File: config.mk
export PLATFORM = asap7
export DESIGN_NAME = mem_access_arbiter
export DESIGN_NICKNAME = d
export VERILOG_FILES = /design/src/rtl/mem_access_arbiter.sv
export SDC_FILE = /design/constraint.sdc
export NUM_CORES = 1
export LEC_CHECK = 0
export BUFFER_PORTS_ARGS = -buffer_cell BUFx2_ASAP7_75t_R
export CELL_PAD_IN_SITES_DETAIL_PLACEMENT = 0
export CELL_PAD_IN_SITES_GLOBAL_PLACEMENT = 1
export CORE_MARGIN = 1.5
export CORE_UTILIZATION = 39
export CORNER = TC
export CTS_CLUSTER_SIZE = 10
export DETAILED_ROUTE_END_ITERATION = 10
export HOLD_SLACK_MARGIN = 2.0
export PLACE_DENSITY = 0.95
export SYNTH_ARGS = -nofsm -noshare
export SYNTH_HDL_FRONTEND = slang
export SYNTH_SLANG_ARGS = --single-unit
File: constraint.sdc
# times in ps, capacitances in fF
create_clock -name clk -period 569 [get_ports clk]
set_input_delay 28.45 -clock clk [delete_from_list [all_inputs] [get_ports clk]]
set_output_delay 28.45 -clock clk [all_outputs]
set_load 10 [all_outputs]
File: src/rtl/mem_access_arbiter.sv
// Round-robin arbiter sharing one memory write channel and one read channel among NREQ requesters.
// Define MEM_ARB_WDT_EN to enable the read-data watchdog (TIMEOUT cycles in RD_WAIT).
module mem_access_arbiter #(
    parameter int NREQ    = 4,
    parameter int AW      = 2,
    parameter int DW      = 8,
    parameter int DEPTH   = 3,
    parameter int TIMEOUT = 16
) (
    input  logic                 clk,
    input  logic                 rst_n,
    input  logic [NREQ-1:0]      req_valid,
    input  logic [NREQ-1:0]      req_we,
    input  logic [NREQ*AW-1:0]   req_addr,
    input  logic [NREQ*DW-1:0]   req_wdata,
    output logic [NREQ-1:0]      req_ready,
    output logic [NREQ-1:0]      rsp_valid,
    input  logic [NREQ-1:0]      rsp_ready,
    output logic [DW-1:0]        rsp_data,
    output logic                 rsp_err,
    output logic                 mem_wr_valid,
    input  logic                 mem_wr_ready,
    output logic [AW-1:0]        mem_wr_addr,
    output logic [DW-1:0]        mem_wr_data,
    output logic                 mem_rd_valid,
    input  logic                 mem_rd_ready,
    output logic [AW-1:0]        mem_rd_addr,
    input  logic                 mem_rdata_valid,
    input  logic [DW-1:0]        mem_rdata,
    output logic                 busy
);
    localparam int IW = (NREQ > 1) ? $clog2(NREQ) : 1;
    localparam int CW = $clog2(TIMEOUT + 1);
`ifdef MEM_ARB_WDT_EN
    localparam bit WDT_EN = 1'b1;
`else
    localparam bit WDT_EN = 1'b0;
`endif

    typedef enum logic [2:0] {
        ST_IDLE    = 3'd0,
        ST_WR      = 3'd1,
        ST_RD_ADDR = 3'd2,
        ST_RD_WAIT = 3'd3,
        ST_RESP    = 3'd4
    } state_t;

    state_t          state_q, state_d;
    logic [IW-1:0]   rr_ptr_q, rr_ptr_d;
    logic [IW-1:0]   gnt_q, gnt_d;
    logic            we_q, we_d;
    logic [AW-1:0]   addr_q, addr_d;
    logic [DW-1:0]   wdata_q, wdata_d;
    logic [DW-1:0]   rdata_q, rdata_d;
    logic            err_q, err_d;
    logic [CW-1:0]   wdt_cnt_q, wdt_cnt_d;

    logic            found_s;
    logic [IW-1:0]   pick_s;
    logic [IW-1:0]   idx_s;
    logic [AW-1:0]   cap_addr_s;
    logic            wdt_expired_s;

    // Round-robin search: first valid requester at or above rr_ptr_q, wrapping at NREQ
    always_comb begin
        found_s = 1'b0;
        pick_s  = {IW{1'b0}};
        idx_s   = {IW{1'b0}};
        for (int k = 0; k < NREQ; k++) begin
            idx_s = IW'((int'(rr_ptr_q) + k) % NREQ);
            if (!found_s && req_valid[idx_s]) begin
                found_s = 1'b1;
                pick_s  = idx_s;
            end else begin
                found_s = found_s;
            end
        end
    end

    assign cap_addr_s    = req_addr[pick_s*AW +: AW];
    assign wdt_expired_s = WDT_EN && (wdt_cnt_q == CW'(TIMEOUT - 1));

    // Next-state, capture and response-field logic
    always_comb begin
        state_d   = state_q;
        rr_ptr_d  = rr_ptr_q;
        gnt_d     = gnt_q;
        we_d      = we_q;
        addr_d    = addr_q;
        wdata_d   = wdata_q;
        rdata_d   = rdata_q;
        err_d     = err_q;
        wdt_cnt_d = {CW{1'b0}};
        case (state_q)
            ST_IDLE: begin
                if (found_s) begin
                    gnt_d    = pick_s;
                    we_d     = req_we[pick_s];
                    addr_d   = cap_addr_s;
                    wdata_d  = req_wdata[pick_s*DW +: DW];
                    rdata_d  = {DW{1'b0}};
                    rr_ptr_d = (pick_s == IW'(NREQ - 1)) ? {IW{1'b0}} : pick_s + IW'(1);
                    if (32'(cap_addr_s) >= 32'(DEPTH)) begin
                        err_d   = 1'b1;
                        state_d = ST_RESP;
                    end else if (req_we[pick_s]) begin
                        err_d   = 1'b0;
                        state_d = ST_WR;
                    end else begin
                        err_d   = 1'b0;
                        state_d = ST_RD_ADDR;
                    end
                end else begin
                    state_d = ST_IDLE;
                end
            end
            ST_WR: begin
                if (mem_wr_ready) state_d = ST_RESP;
                else              state_d = ST_WR;
            end
            ST_RD_ADDR: begin
                if (mem_rd_ready) state_d = ST_RD_WAIT;
                else              state_d = ST_RD_ADDR;
            end
            ST_RD_WAIT: begin
                if (mem_rdata_valid) begin
                    rdata_d = mem_rdata;
                    state_d = ST_RESP;
                end else if (wdt_expired_s) begin
                    rdata_d = {DW{1'b0}};
                    err_d   = 1'b1;
                    state_d = ST_RESP;
                end else begin
                    wdt_cnt_d = wdt_cnt_q + CW'(1);
                end
            end
            ST_RESP: begin
                if (rsp_ready[gnt_q]) state_d = ST_IDLE;
                else                  state_d = ST_RESP;
            end
            default: state_d = ST_IDLE;
        endcase
    end

    // Output decode; req_ready is forced low while reset is asserted
    always_comb begin
        req_ready    = {NREQ{1'b0}};
        rsp_valid    = {NREQ{1'b0}};
        rsp_data     = {DW{1'b0}};
        rsp_err      = 1'b0;
        mem_wr_valid = 1'b0;
        mem_wr_addr  = {AW{1'b0}};
        mem_wr_data  = {DW{1'b0}};
        mem_rd_valid = 1'b0;
        mem_rd_addr  = {AW{1'b0}};
        busy         = (state_q != ST_IDLE);
        case (state_q)
            ST_IDLE: begin
                if (rst_n && found_s) req_ready[pick_s] = 1'b1;
                else                  req_ready = {NREQ{1'b0}};
            end
            ST_WR: begin
                mem_wr_valid = 1'b1;
                mem_wr_addr  = addr_q;
                mem_wr_data  = wdata_q;
            end
            ST_RD_ADDR: begin
                mem_rd_valid = 1'b1;
                mem_rd_addr  = addr_q;
            end
            ST_RESP: begin
                rsp_valid[gnt_q] = 1'b1;
                rsp_data         = rdata_q;
                rsp_err          = err_q;
            end
            default: busy = busy;
        endcase
    end

    // State and transaction registers
    always_ff @(posedge clk or negedge rst_n) begin
        if (!rst_n) begin
            state_q   <= ST_IDLE;
            rr_ptr_q  <= {IW{1'b0}};
            gnt_q     <= {IW{1'b0}};
            we_q      <= 1'b0;
            addr_q    <= {AW{1'b0}};
            wdata_q   <= {DW{1'b0}};
            rdata_q   <= {DW{1'b0}};
            err_q     <= 1'b0;
            wdt_cnt_q <= {CW{1'b0}};
        end else begin
            state_q   <= state_d;
            rr_ptr_q  <= rr_ptr_d;
            gnt_q     <= gnt_d;
            we_q      <= we_d;
            addr_q    <= addr_d;
            wdata_q   <= wdata_d;
            rdata_q   <= rdata_d;
            err_q     <= err_d;
            wdt_cnt_q <= wdt_cnt_d;
        end
    end
endmodule
==> impl_metrics.yaml, run 1 <==
cts:
  path_clk_slew_ps: 45
  cts.repair.resized: 0
  cts_made_buffers: 3
  clock-sinks: 26
  ctsHtreeMaxLevel: 1
  cts_root_buf: "BUFx2"
  cts_tree: "built"
  clockBufferDepth: 2
  clk_latency_ps: 51
layout:
  area_growth_pct: 35.1
  fill_cells: 404
  stdcell_count: 404
  drive_gt1_share_pct: 48.8
  multi_input_area_sq_um: 15.3
  final_nets: 410
  ff_latch_area_sq_um: 9.86
  n_antenna_cell: 0
die:
  initial_core_util_pct: 40.9
  die_w_microns: 11.4
  fp.dieH_microns: 11.4
  core_sq_um: 67.8
  rows: 30
  ios: 97
  die-area_sq_um: 131
logic_synthesis:
  yosysWarnings: 1
  async_flop_share_pct: 100
  yosysSeqAreaShare_pct: 35.6
  syn_area_sq_um: 27.7
  syn-instance-count: 220
  syn-mean-instance-area_sq_um: 0.126
  synth_seq_cells: 26
  synthDistinctLibCells: 29
  ys.flop_type: "DFFASRHQNx1"
drt:
  dr.pass1.iters: 4
  drtIter0Drc: 59
  viasPerCell: 5.97
  drc_errors: 0
  num_vias: 2410
  wire_per_inst_microns: 1.73
  ant_nets: 0
  route.final.wire_length_microns: 698
global_route:
  gr-usage-all-layers_pct: 6.28
  grt.overflow.total: 0
  grt_pass1_wl_mm: 1.11
  grt_pass1_vias: 2224
  grt_max_degree: 34
placement:
  dp.cells: 390
  portBuffers: 96
  dp.final_hpwl_microns: 577
  gp_congestion: 0.539
timing:
  drv_slew: 0
  period_share_pct: 73.2
  tns_ps: 0
  rsz0062_at_grt: "false"
  timing.slew.headroom_pct: 52.5
  finalHoldViolCount: 0
  finalSetupViolCount: 0
  fin_crit_ps: 416
  fmax_ghz: 2.40
  tightestPinTransition_ps: 152
  fin_skew_ps: 3.42
power_and_ir_drop:
  max-vdd-ir-drop_mv: 2.65
  power.density_nw_per_um2: 9930
  p_leak_nw: 27.0
critical_path:
  crit_fanout: 15
  start_kind: "flip-flop"
  cpMaxStageDelayCell: "DFFASRHQNx1"
  cp.required_ps: 541
  worstSetupPathType: "flip-flop to output port"
  cp_cell_sequence: "AND2x2 -> AO21x1 -> AOI221x1 -> AND2x2 -> AND3x1 -> BUFx2"
  worstSetupEndpointType: "output port"
  crit_arrival_ps: 388
  crit_top_cell: "AND2x2"
  slowest_delay_ps: 84
run_status:
  run_status: "completed"
job:
  maxCapViolations: 0
hold_path:
  worstHoldPathType: "primary input to asynchronous set/reset pin"
## per-stage QoR
| step | worst slack, ps | util [%] | hold WS [ps] | power [mW] | instance area (sq um) |
|---|---|---|---|---|---|
| after floorplan | 257 | - | 7.29 | 0.324 | 28.8 |
| after global placement | 223 | 53.7 | 52.6 | 0.349 | 36.4 |
| after detailed placement | 213 | 53.7 | 53.1 | 0.351 | 36.4 |
| after CTS | 151 | 55.1 | 4.28 | 0.374 | 37.3 |
| after global routing | 137 | 55.2 | 3.31 | 0.387 | 37.4 |
| final | 153 | 55.2 | 4.12 | 0.372 | 37.4 |
## repair_timing
| item | 4_1_cts | 5_1_grt |
|---|---|---|
| endpoints found under the hold margin | 34 | 1 |
| hold buffers | 9 | 1 |
| setup buffers | 0 | 0 |
## placed cells by master, fill, tap and decap left out, types with 6 or more instances in the layout
| master | netlist | routed |
|---|---|---|
| AND2x2 | 27 | 27 |
| AND3x1 | 10 | 10 |
| AO21x1 | 16 | 16 |
| AO21x2 | 6 | 6 |
| AO222x2 | 7 | 7 |
| AO22x1 | 9 | 9 |
| BUFx2 | 7 | 109 |
| DFFASRHQNx1 | 26 | 26 |
| INVx1 | 31 | 31 |
| NAND2x1 | 8 | 8 |
| NOR2x1 | 23 | 23 |
| OA211x2 | 6 | 6 |
| OAI21x1 | 7 | 7 |
| OR3x1 | 12 | 12 |
| TIEHIx1 | 1 | 26 |
## sequential cells by signal, summed over array words and instances, names as in the netlist
signal	flops
rdata_q	8
wdata_q	8
state_q	3
addr_q	2
gnt_q	2
rr_ptr_q	2
err_q	1
## cell families (layout without fill, tap and decap cells)
family	count (synthesis)	count (layout)	share of synthesized area [%]
buffers and inverters	42	141	9.05
other	1	26	0.158
flip-flops	26	26	35.6
AO/OA/AOI/OAI	61	61	25.9
AND/OR/NAND/NOR	90	90	29.3
## metal layers
metal  track usage [%]  up-vias  wire, microns  part of all wire, %
M1                   -      976              -                    -
M2                15.0     1188            279                   40
M3                10.0      219            262                   38
M4                3.77       27            124                   18
M5                2.40        0             32                  4.6
M6                   0        0              0                    0
M7                   0        -              0                    0
## path summary, 6_finish.rpt
| check | cells past startpoint | start | to | slack, ps |
|---|---|---|---|---|
| min in group clk | 3 | mem_rdata[6] | rdata_q[6] | 5 |
| hold / removal | 2 | rst_n | rr_ptr_q[1] | 4 |
| setup reg to reg | 7 | rr_ptr_q[1] | state_q[2] | 208 |
| max in group asynchronous | 2 | rst_n | rdata_q[7] | 533 |
| hold reg to reg | 1 | wdata_q[1] | wdata_q[1] | 56 |
| setup / recovery | 6 | rr_ptr_q[1] | req_ready[3] | 153 |
## critical path, delay by kind of cell (launching register included)
kind | cells | cell delay, ps
compound gates | 2 | 98
buf+inv | 1 | 38
flops | 1 | 84
simple gates | 3 | 112
## synthesized netlist by cell type (2+ instances only)
library cell,n,share of area [%]
BUFx2,7,1.8
NAND2x1,8,2.5
DFFASRHQNx1,26,36
OA211x2,6,2.5
AO21x2,6,2.2
INVx1,31,4.9
AND4x1,2,0.74
AO22x1,9,4.3
OA21x2,5,1.8
OR3x1,12,3.8
AND3x1,10,3.2
AND2x4,2,1.1
AO222x2,7,4.4
AO21x1,16,5.1
AND4x2,2,0.84
AND2x2,27,8.5
OAI21x1,7,2.9
OR2x2,2,0.63
NOR2x1,23,7.3
OR4x1,2,0.74
BUFx6f,2,1.1
## report_power, final
part           total (mW)  switching [mW]  internal, mW
clock network      0.0233          0.0170       0.00627
registers           0.103          0.0229        0.0798
logic               0.246           0.144         0.101
total               0.372           0.184         0.187
## final cells by class
| class | instances | area share (%) |
|---|---|---|
| Multi-Input combinational cell | 151 | 40.9 |
| Tie cell | 26 | 3.04 |
| Clock inverter | 1 | 0.195 |
| Tap cell | 60 | 4.68 |
| Sequential cell | 26 | 26.3 |
| Timing Repair Buffer | 106 | 20.7 |
| Clock buffer | 3 | 0.585 |
| Inverter | 31 | 3.62 |
No activity file was read; power rests on OpenSTA's default activity.
==> run 2: changes to the inputs <==
--- a/config.mk
+++ b/config.mk
@@ -9,12 +9,12 @@
 export CELL_PAD_IN_SITES_DETAIL_PLACEMENT = 0
 export CELL_PAD_IN_SITES_GLOBAL_PLACEMENT = 1
 export CORE_MARGIN = 1.5
-export CORE_UTILIZATION = 39
+export CORE_UTILIZATION = 33
 export CORNER = TC
 export CTS_CLUSTER_SIZE = 10
 export DETAILED_ROUTE_END_ITERATION = 10
 export HOLD_SLACK_MARGIN = 2.0
-export PLACE_DENSITY = 0.95
+export PLACE_DENSITY = 0.89
 export SYNTH_ARGS = -nofsm -noshare
 export SYNTH_HDL_FRONTEND = slang
 export SYNTH_SLANG_ARGS = --single-unit
==> constraint.sdc (replaced) <==
# times in ps, capacitances in fF
create_clock -name clk -period 370 [get_ports clk]
set_input_delay 18.5 -clock clk [delete_from_list [all_inputs] [get_ports clk]]
set_output_delay 18.5 -clock clk [all_outputs]
set_load 10 [all_outputs]
==> impl_metrics.yaml, run 2 (synthesized netlist as in run 1, its figures left out) <==
drt:
  viasPerCell: 5.89
  num_vias: 2505
  drc_errors: 0
  route.final.wire_length_microns: 759
  wl_m4_microns: 93
  dr.pass1.iters: 3
  m3_length_microns: 285
  wire_per_inst_microns: 1.79
  ant_nets: 0
  drt-m2-wl_microns: 331
  drtIter0Drc: 47
timing:
  drv_slew: 0
  finalHoldViolCount: 0
  fin_crit_ps: 360
  layout_setup_ws_ps: 9.88
  fin_skew_ps: 4.80
  whs_ps: 5.66
  fmax_ghz: 2.78
  finalSetupViolCount: 0
  rsz0062_at_grt: "true"
  period_share_pct: 97.3
  tightestPinTransition_ps: 121
  timing.slew.headroom_pct: 62.2
layout:
  final_nets: 425
  finish.utilization_pct: 47.9
  area_growth_pct: 40.6
  reg_top3: "rdata_q x8, wdata_q x8, state_q x3"
  final_cell_mix: "BUFx2 (114), INVx1 (31), AND2x2 (27)"
  final_common_cell: "BUFx2"
  final_area_sq_um: 38.9
  n_antenna_cell: 0
  drive_gt1_share_pct: 51.3
die:
  fp.dieH_microns: 12.2
  ios: 97
  initial_core_util_pct: 34.1
  core_sq_um: 81.3
  die-area_sq_um: 148
  die_w_microns: 12.2
  rows: 33
hold_path:
  holdPathStages: 3
  min-delay-start: "req_wdata[26]"
  worstHoldPathType: "primary input to flip-flop"
cts:
  ctsHtreeMaxLevel: 1
  clockBufferDepth: 2
  clk_latency_ps: 51
  path_clk_slew_ps: 45
  cts_made_buffers: 3
  clock-sinks: 26
  cts_root_buf: "BUFx2"
  cts_tree: "built"
global_route:
  grt_max_degree: 27
  gr-usage-all-layers_pct: 6.18
  grt_pass1_vias: 2371
  grt.overflow.total: 0
  grt_pass1_wl_mm: 1.21
power_and_ir_drop:
  power.density_nw_per_um2: 15400
  max-vdd-ir-drop_mv: 3.41
  p_leak_nw: 28.6
  p_total_uw: 598
critical_path:
  slowest_delay_ps: 75
  start_kind: "flip-flop"
  crit_family: "simple AND/OR/NAND/NOR gates"
  worst-r2r-cell-count: 7
  cp-startpoint: "rr_ptr_q[1]"
  r2r_slack_ps: 46
  path_depth: 6
  cp.required_ps: 352
  crit_buf_inv: 2
  r2r_end: "state_q[2]"
  r2r_start: "rr_ptr_q[1]"
  cpMaxStageDelayCell: "DFFASRHQNx1"
  crit_arrival_ps: 342
  worstSetupPathType: "flip-flop to output port"
  cp_cell_sequence: "INVx1 -> AND2x2 -> AO221x2 -> AND2x4 -> AND3x1 -> BUFx3"
  worstSetupEndpointType: "output port"
  crit_fanout: 21
  crit_path_end: "req_ready[2]"
run_status:
  run_status: "completed"
job:
  maxCapViolations: 0
placement:
  pre_cts_slack_ps: 37.2
  portBuffers: 96
  gp_congestion: 0.525
  placed_area_sq_um: 36.8
  dp.final_hpwl_microns: 604
run 2: cell type report:
cell class                 count  area (sq um)
clock buffer                   4         0.394
inverter                      31          1.36
sequential                    26          9.86
tap                           66          1.92
tie                           26          1.14
multi-input combinational    151          15.3
fill                         468          42.4
timing repair buffer         121          8.97
run 2: how the worst min path moves through the flow:
stage and end:
2_1_floorplan addr_q[0], 3_3_place_gp rdata_q[7], 3_5_place_dp rdata_q[4], 4_1_cts wdata_q[2], 5_1_grt wdata_q[2], 6_report wdata_q[2]
run 2: metal layers:
metal | GRT usage [%] | share of wire, %
M3 | 9.81 | 38
M6 | 0 | 0
M2 | 15.6 | 44
M5 | 2.42 | 6.6
M4 | 2.83 | 12
M7 | 0 | 0
run 2: where the power goes:
group          switching, mW  internal (mW)
logic                  0.229          0.169
registers             0.0350          0.123
clock network         0.0251         0.0175
total                  0.289          0.309
run 2: metrics by stage:
step                      cells  setup TNS, ps
after global routing        425         -0.803
after floorplan             245              0
final                       425              0
after detailed placement    399              0
after global placement      399              0
after CTS                   423              0
run 2: worst reg2reg max path, delay by kind of cell, from the launching register on:
family	cells	stage delay, ps
and+or+nand+nor	4	127
AOI/OAI and AO/OA	2	89
DFF	1	75
buffers and inverters	1	23
run 2: what timing repair did:
action | CTS | global route
hold buffers | 18 | 0
setup buffers | 2 | 2
endpoints found under the setup margin | 4 | 4
gates resized for setup | 0 | 4
pin swaps | 0 | 1
hold endpoints to repair | 34 | 0
cloned | 0 | 0
==> run 3: changes to the inputs <==
--- a/config.mk
+++ b/config.mk
@@ -8,13 +8,13 @@
 export BUFFER_PORTS_ARGS = -buffer_cell BUFx2_ASAP7_75t_R
 export CELL_PAD_IN_SITES_DETAIL_PLACEMENT = 0
 export CELL_PAD_IN_SITES_GLOBAL_PLACEMENT = 1
-export CORE_MARGIN = 1.5
-export CORE_UTILIZATION = 33
+export CORE_MARGIN = 3
+export CORE_UTILIZATION = 36
 export CORNER = TC
 export CTS_CLUSTER_SIZE = 10
 export DETAILED_ROUTE_END_ITERATION = 10
 export HOLD_SLACK_MARGIN = 2.0
-export PLACE_DENSITY = 0.89
+export PLACE_DENSITY = 0.92
 export SYNTH_ARGS = -nofsm -noshare
 export SYNTH_HDL_FRONTEND = slang
 export SYNTH_SLANG_ARGS = --single-unit
==> constraint.sdc (replaced) <==
# times in ps, capacitances in fF
create_clock -name clk -period 413 [get_ports clk]
set_input_delay 20.65 -clock clk [delete_from_list [all_inputs] [get_ports clk]]
set_output_delay 20.65 -clock clk [all_outputs]
set_load 10 [all_outputs]
==> impl_metrics.yaml, run 3 (synthesized netlist as in run 1, its figures left out) <==
run_status:
  run_status: "completed"
cts:
  ctsHtreeMaxLevel: 1
  clockBufferDepth: 2
  cts_root_buf: "BUFx2"
  cts_made_buffers: 3
  clk_latency_ps: 52
  cts_setup_buffers: 0
  path_clk_slew_ps: 48
  clock-sinks: 26
  cts_tree: "built"
die:
  ios: 97
  fp.dieH_microns: 14.8
  die_w_microns: 14.8
  rows: 31
  initial_core_util_pct: 37.8
  core_sq_um: 73.2
  die-area_sq_um: 218
critical_path:
  worstSetupPathType: "flip-flop to output port"
  r2r_slack_ps: 65
  worst-r2r-cell-count: 8
  crit_fanout: 11
  r2r_start: "rr_ptr_q[1]"
  crit_arrival_ps: 373
  start_kind: "flip-flop"
  cp.required_ps: 392
  r2r_end: "wdata_q[6]"
  worstSetupEndpointType: "output port"
hold_path:
  worstHoldPathType: "primary input to flip-flop"
  holdPathStages: 3
  min-delay-start: "req_wdata[18]"
  hold-path-endpoint: "wdata_q[2]"
layout:
  n_antenna_cell: 0
  final_cell_mix: "BUFx2 (118), INVx1 (31), AND2x2 (27)"
  reg_top3: "rdata_q x8, wdata_q x8, state_q x3"
  multi_input_area_sq_um: 15.3
  ff_latch_area_sq_um: 9.86
  final_nets: 421
  area_growth_pct: 38.3
  final_common_cell: "BUFx2"
  finish.utilization_pct: 52.3
  drive_gt1_share_pct: 50.4
  fill_cells: 429
timing:
  tns_ps: 0
  whs_ps: 5.65
  fmax_ghz: 2.54
  fin_crit_ps: 394
  timing.slew.headroom_pct: 62.1
  finalSetupViolCount: 0
  rsz0062_at_grt: "false"
  tightestPinTransition_ps: 121
  fin_skew_ps: 4.10
  drv_slew: 0
  period_share_pct: 95.4
  finalHoldViolCount: 0
placement:
  portBuffers: 96
  dp.final_hpwl_microns: 753
  gp_congestion: 0.531
power_and_ir_drop:
  seq_power_share_pct: 27.5
  pwr-share-comb_pct: 66.2
  p_leak_nw: 27.8
  power_switching_uw: 260
  max-vdd-ir-drop_mv: 3.13
  swShare_pct: 49.8
  pwr-share-clk_pct: 6.3
  power.density_nw_per_um2: 13600
  p_int_uw: 262
job:
  maxCapViolations: 0
global_route:
  grt_pass1_wl_mm: 1.33
  gr-usage-all-layers_pct: 4.91
  grt_pass1_vias: 2433
  grt_max_degree: 27
  grt.overflow.total: 0
drt:
  num_vias: 2496
  drc_errors: 0
  dr.pass1.iters: 3
  route.final.wire_length_microns: 915
  ant_nets: 0
  viasPerCell: 5.99
  wire_per_inst_microns: 2.19
  drtIter0Drc: 52
-- run 3: cell count changes in the layout (fill, tap and decap cells not counted) --
| cell | change |
|---|---|
| BUFx8 | -1 |
| BUFx2 | +4 |
| INVx3 | +1 |
| AO22x1 | +1 |
| BUFx3 | -8 |
| AO22x2 | -1 |
-- run 3: layout make-up --
class / count / share of cell area [%]
multi-input combinational: 151 / 39.9
timing repair buffer: 117 / 22.3
inverter: 31 / 3.54
tap: 62 / 4.72
clock inverter: 1 / 0.190
clock buffer: 3 / 0.571
sequential: 26 / 25.7
tie: 26 / 2.97
-- run 3: power by group through the flow --
stage	registers, mW	logic [mW]	clock network [mW]
after CTS	0.143	0.348	0.0330
after detailed placement	0.146	0.344	0
after global placement	0.145	0.341	0
final	0.143	0.346	0.0326
after global routing	0.146	0.362	0.0354
after floorplan	0.138	0.308	0
-- run 3: what timing repair did --
item,in CTS,in global routing
hold buffers,18,1
endpoints found under the hold margin,34,1
gates resized for setup,0,0
-- run 3: how the worst max path moves through the flow --
stage | startpoint | end | slack [ps] | depth (start not counted)
floorplan | rr_ptr_q[1] | state_q[0] | 106 | 8
global placement | rr_ptr_q[1] | state_q[0] | 74 | 7
detailed placement | rr_ptr_q[1] | state_q[0] | 67 | 7
CTS | rr_ptr_q[1] | req_ready[3] | 18 | 6
global route | rr_ptr_q[1] | req_ready[3] | 4 | 6
finish | rr_ptr_q[1] | req_ready[3] | 19 | 6
-- run 3: stage by stage --
step / power, mW / instance area, sq um / setup WS, ps / std cells
after CTS: 0.524 / 38.2 / 18.1 / 416
after global routing: 0.543 / 38.3 / 4.26 / 417
after detailed placement: 0.490 / 36.6 / 67.3 / 394
after floorplan: 0.446 / 28.8 / 106 / 245
final: 0.522 / 38.3 / 19.2 / 417
after global placement: 0.486 / 36.6 / 74.3 / 394
-- run 3: critical path: stages (launching register included) --
cell,delay (ps)
DFFASRHQNx1,85
AND2x2,32
AO21x1,26
AOI221x1,60
AND2x2,50
AND3x1,28
BUFx2,38
-- run 3: layer usage --
metal  GRT usage (%)  vias to the layer above  wire length [microns]
M7                 0                        -                      0
M6                 0                        0                      0
M5              2.17                        0                     66
M4              5.08                       37                    204
M3              7.42                      188                    322
M2              9.96                     1273                    321
M1                 -                      998                      -
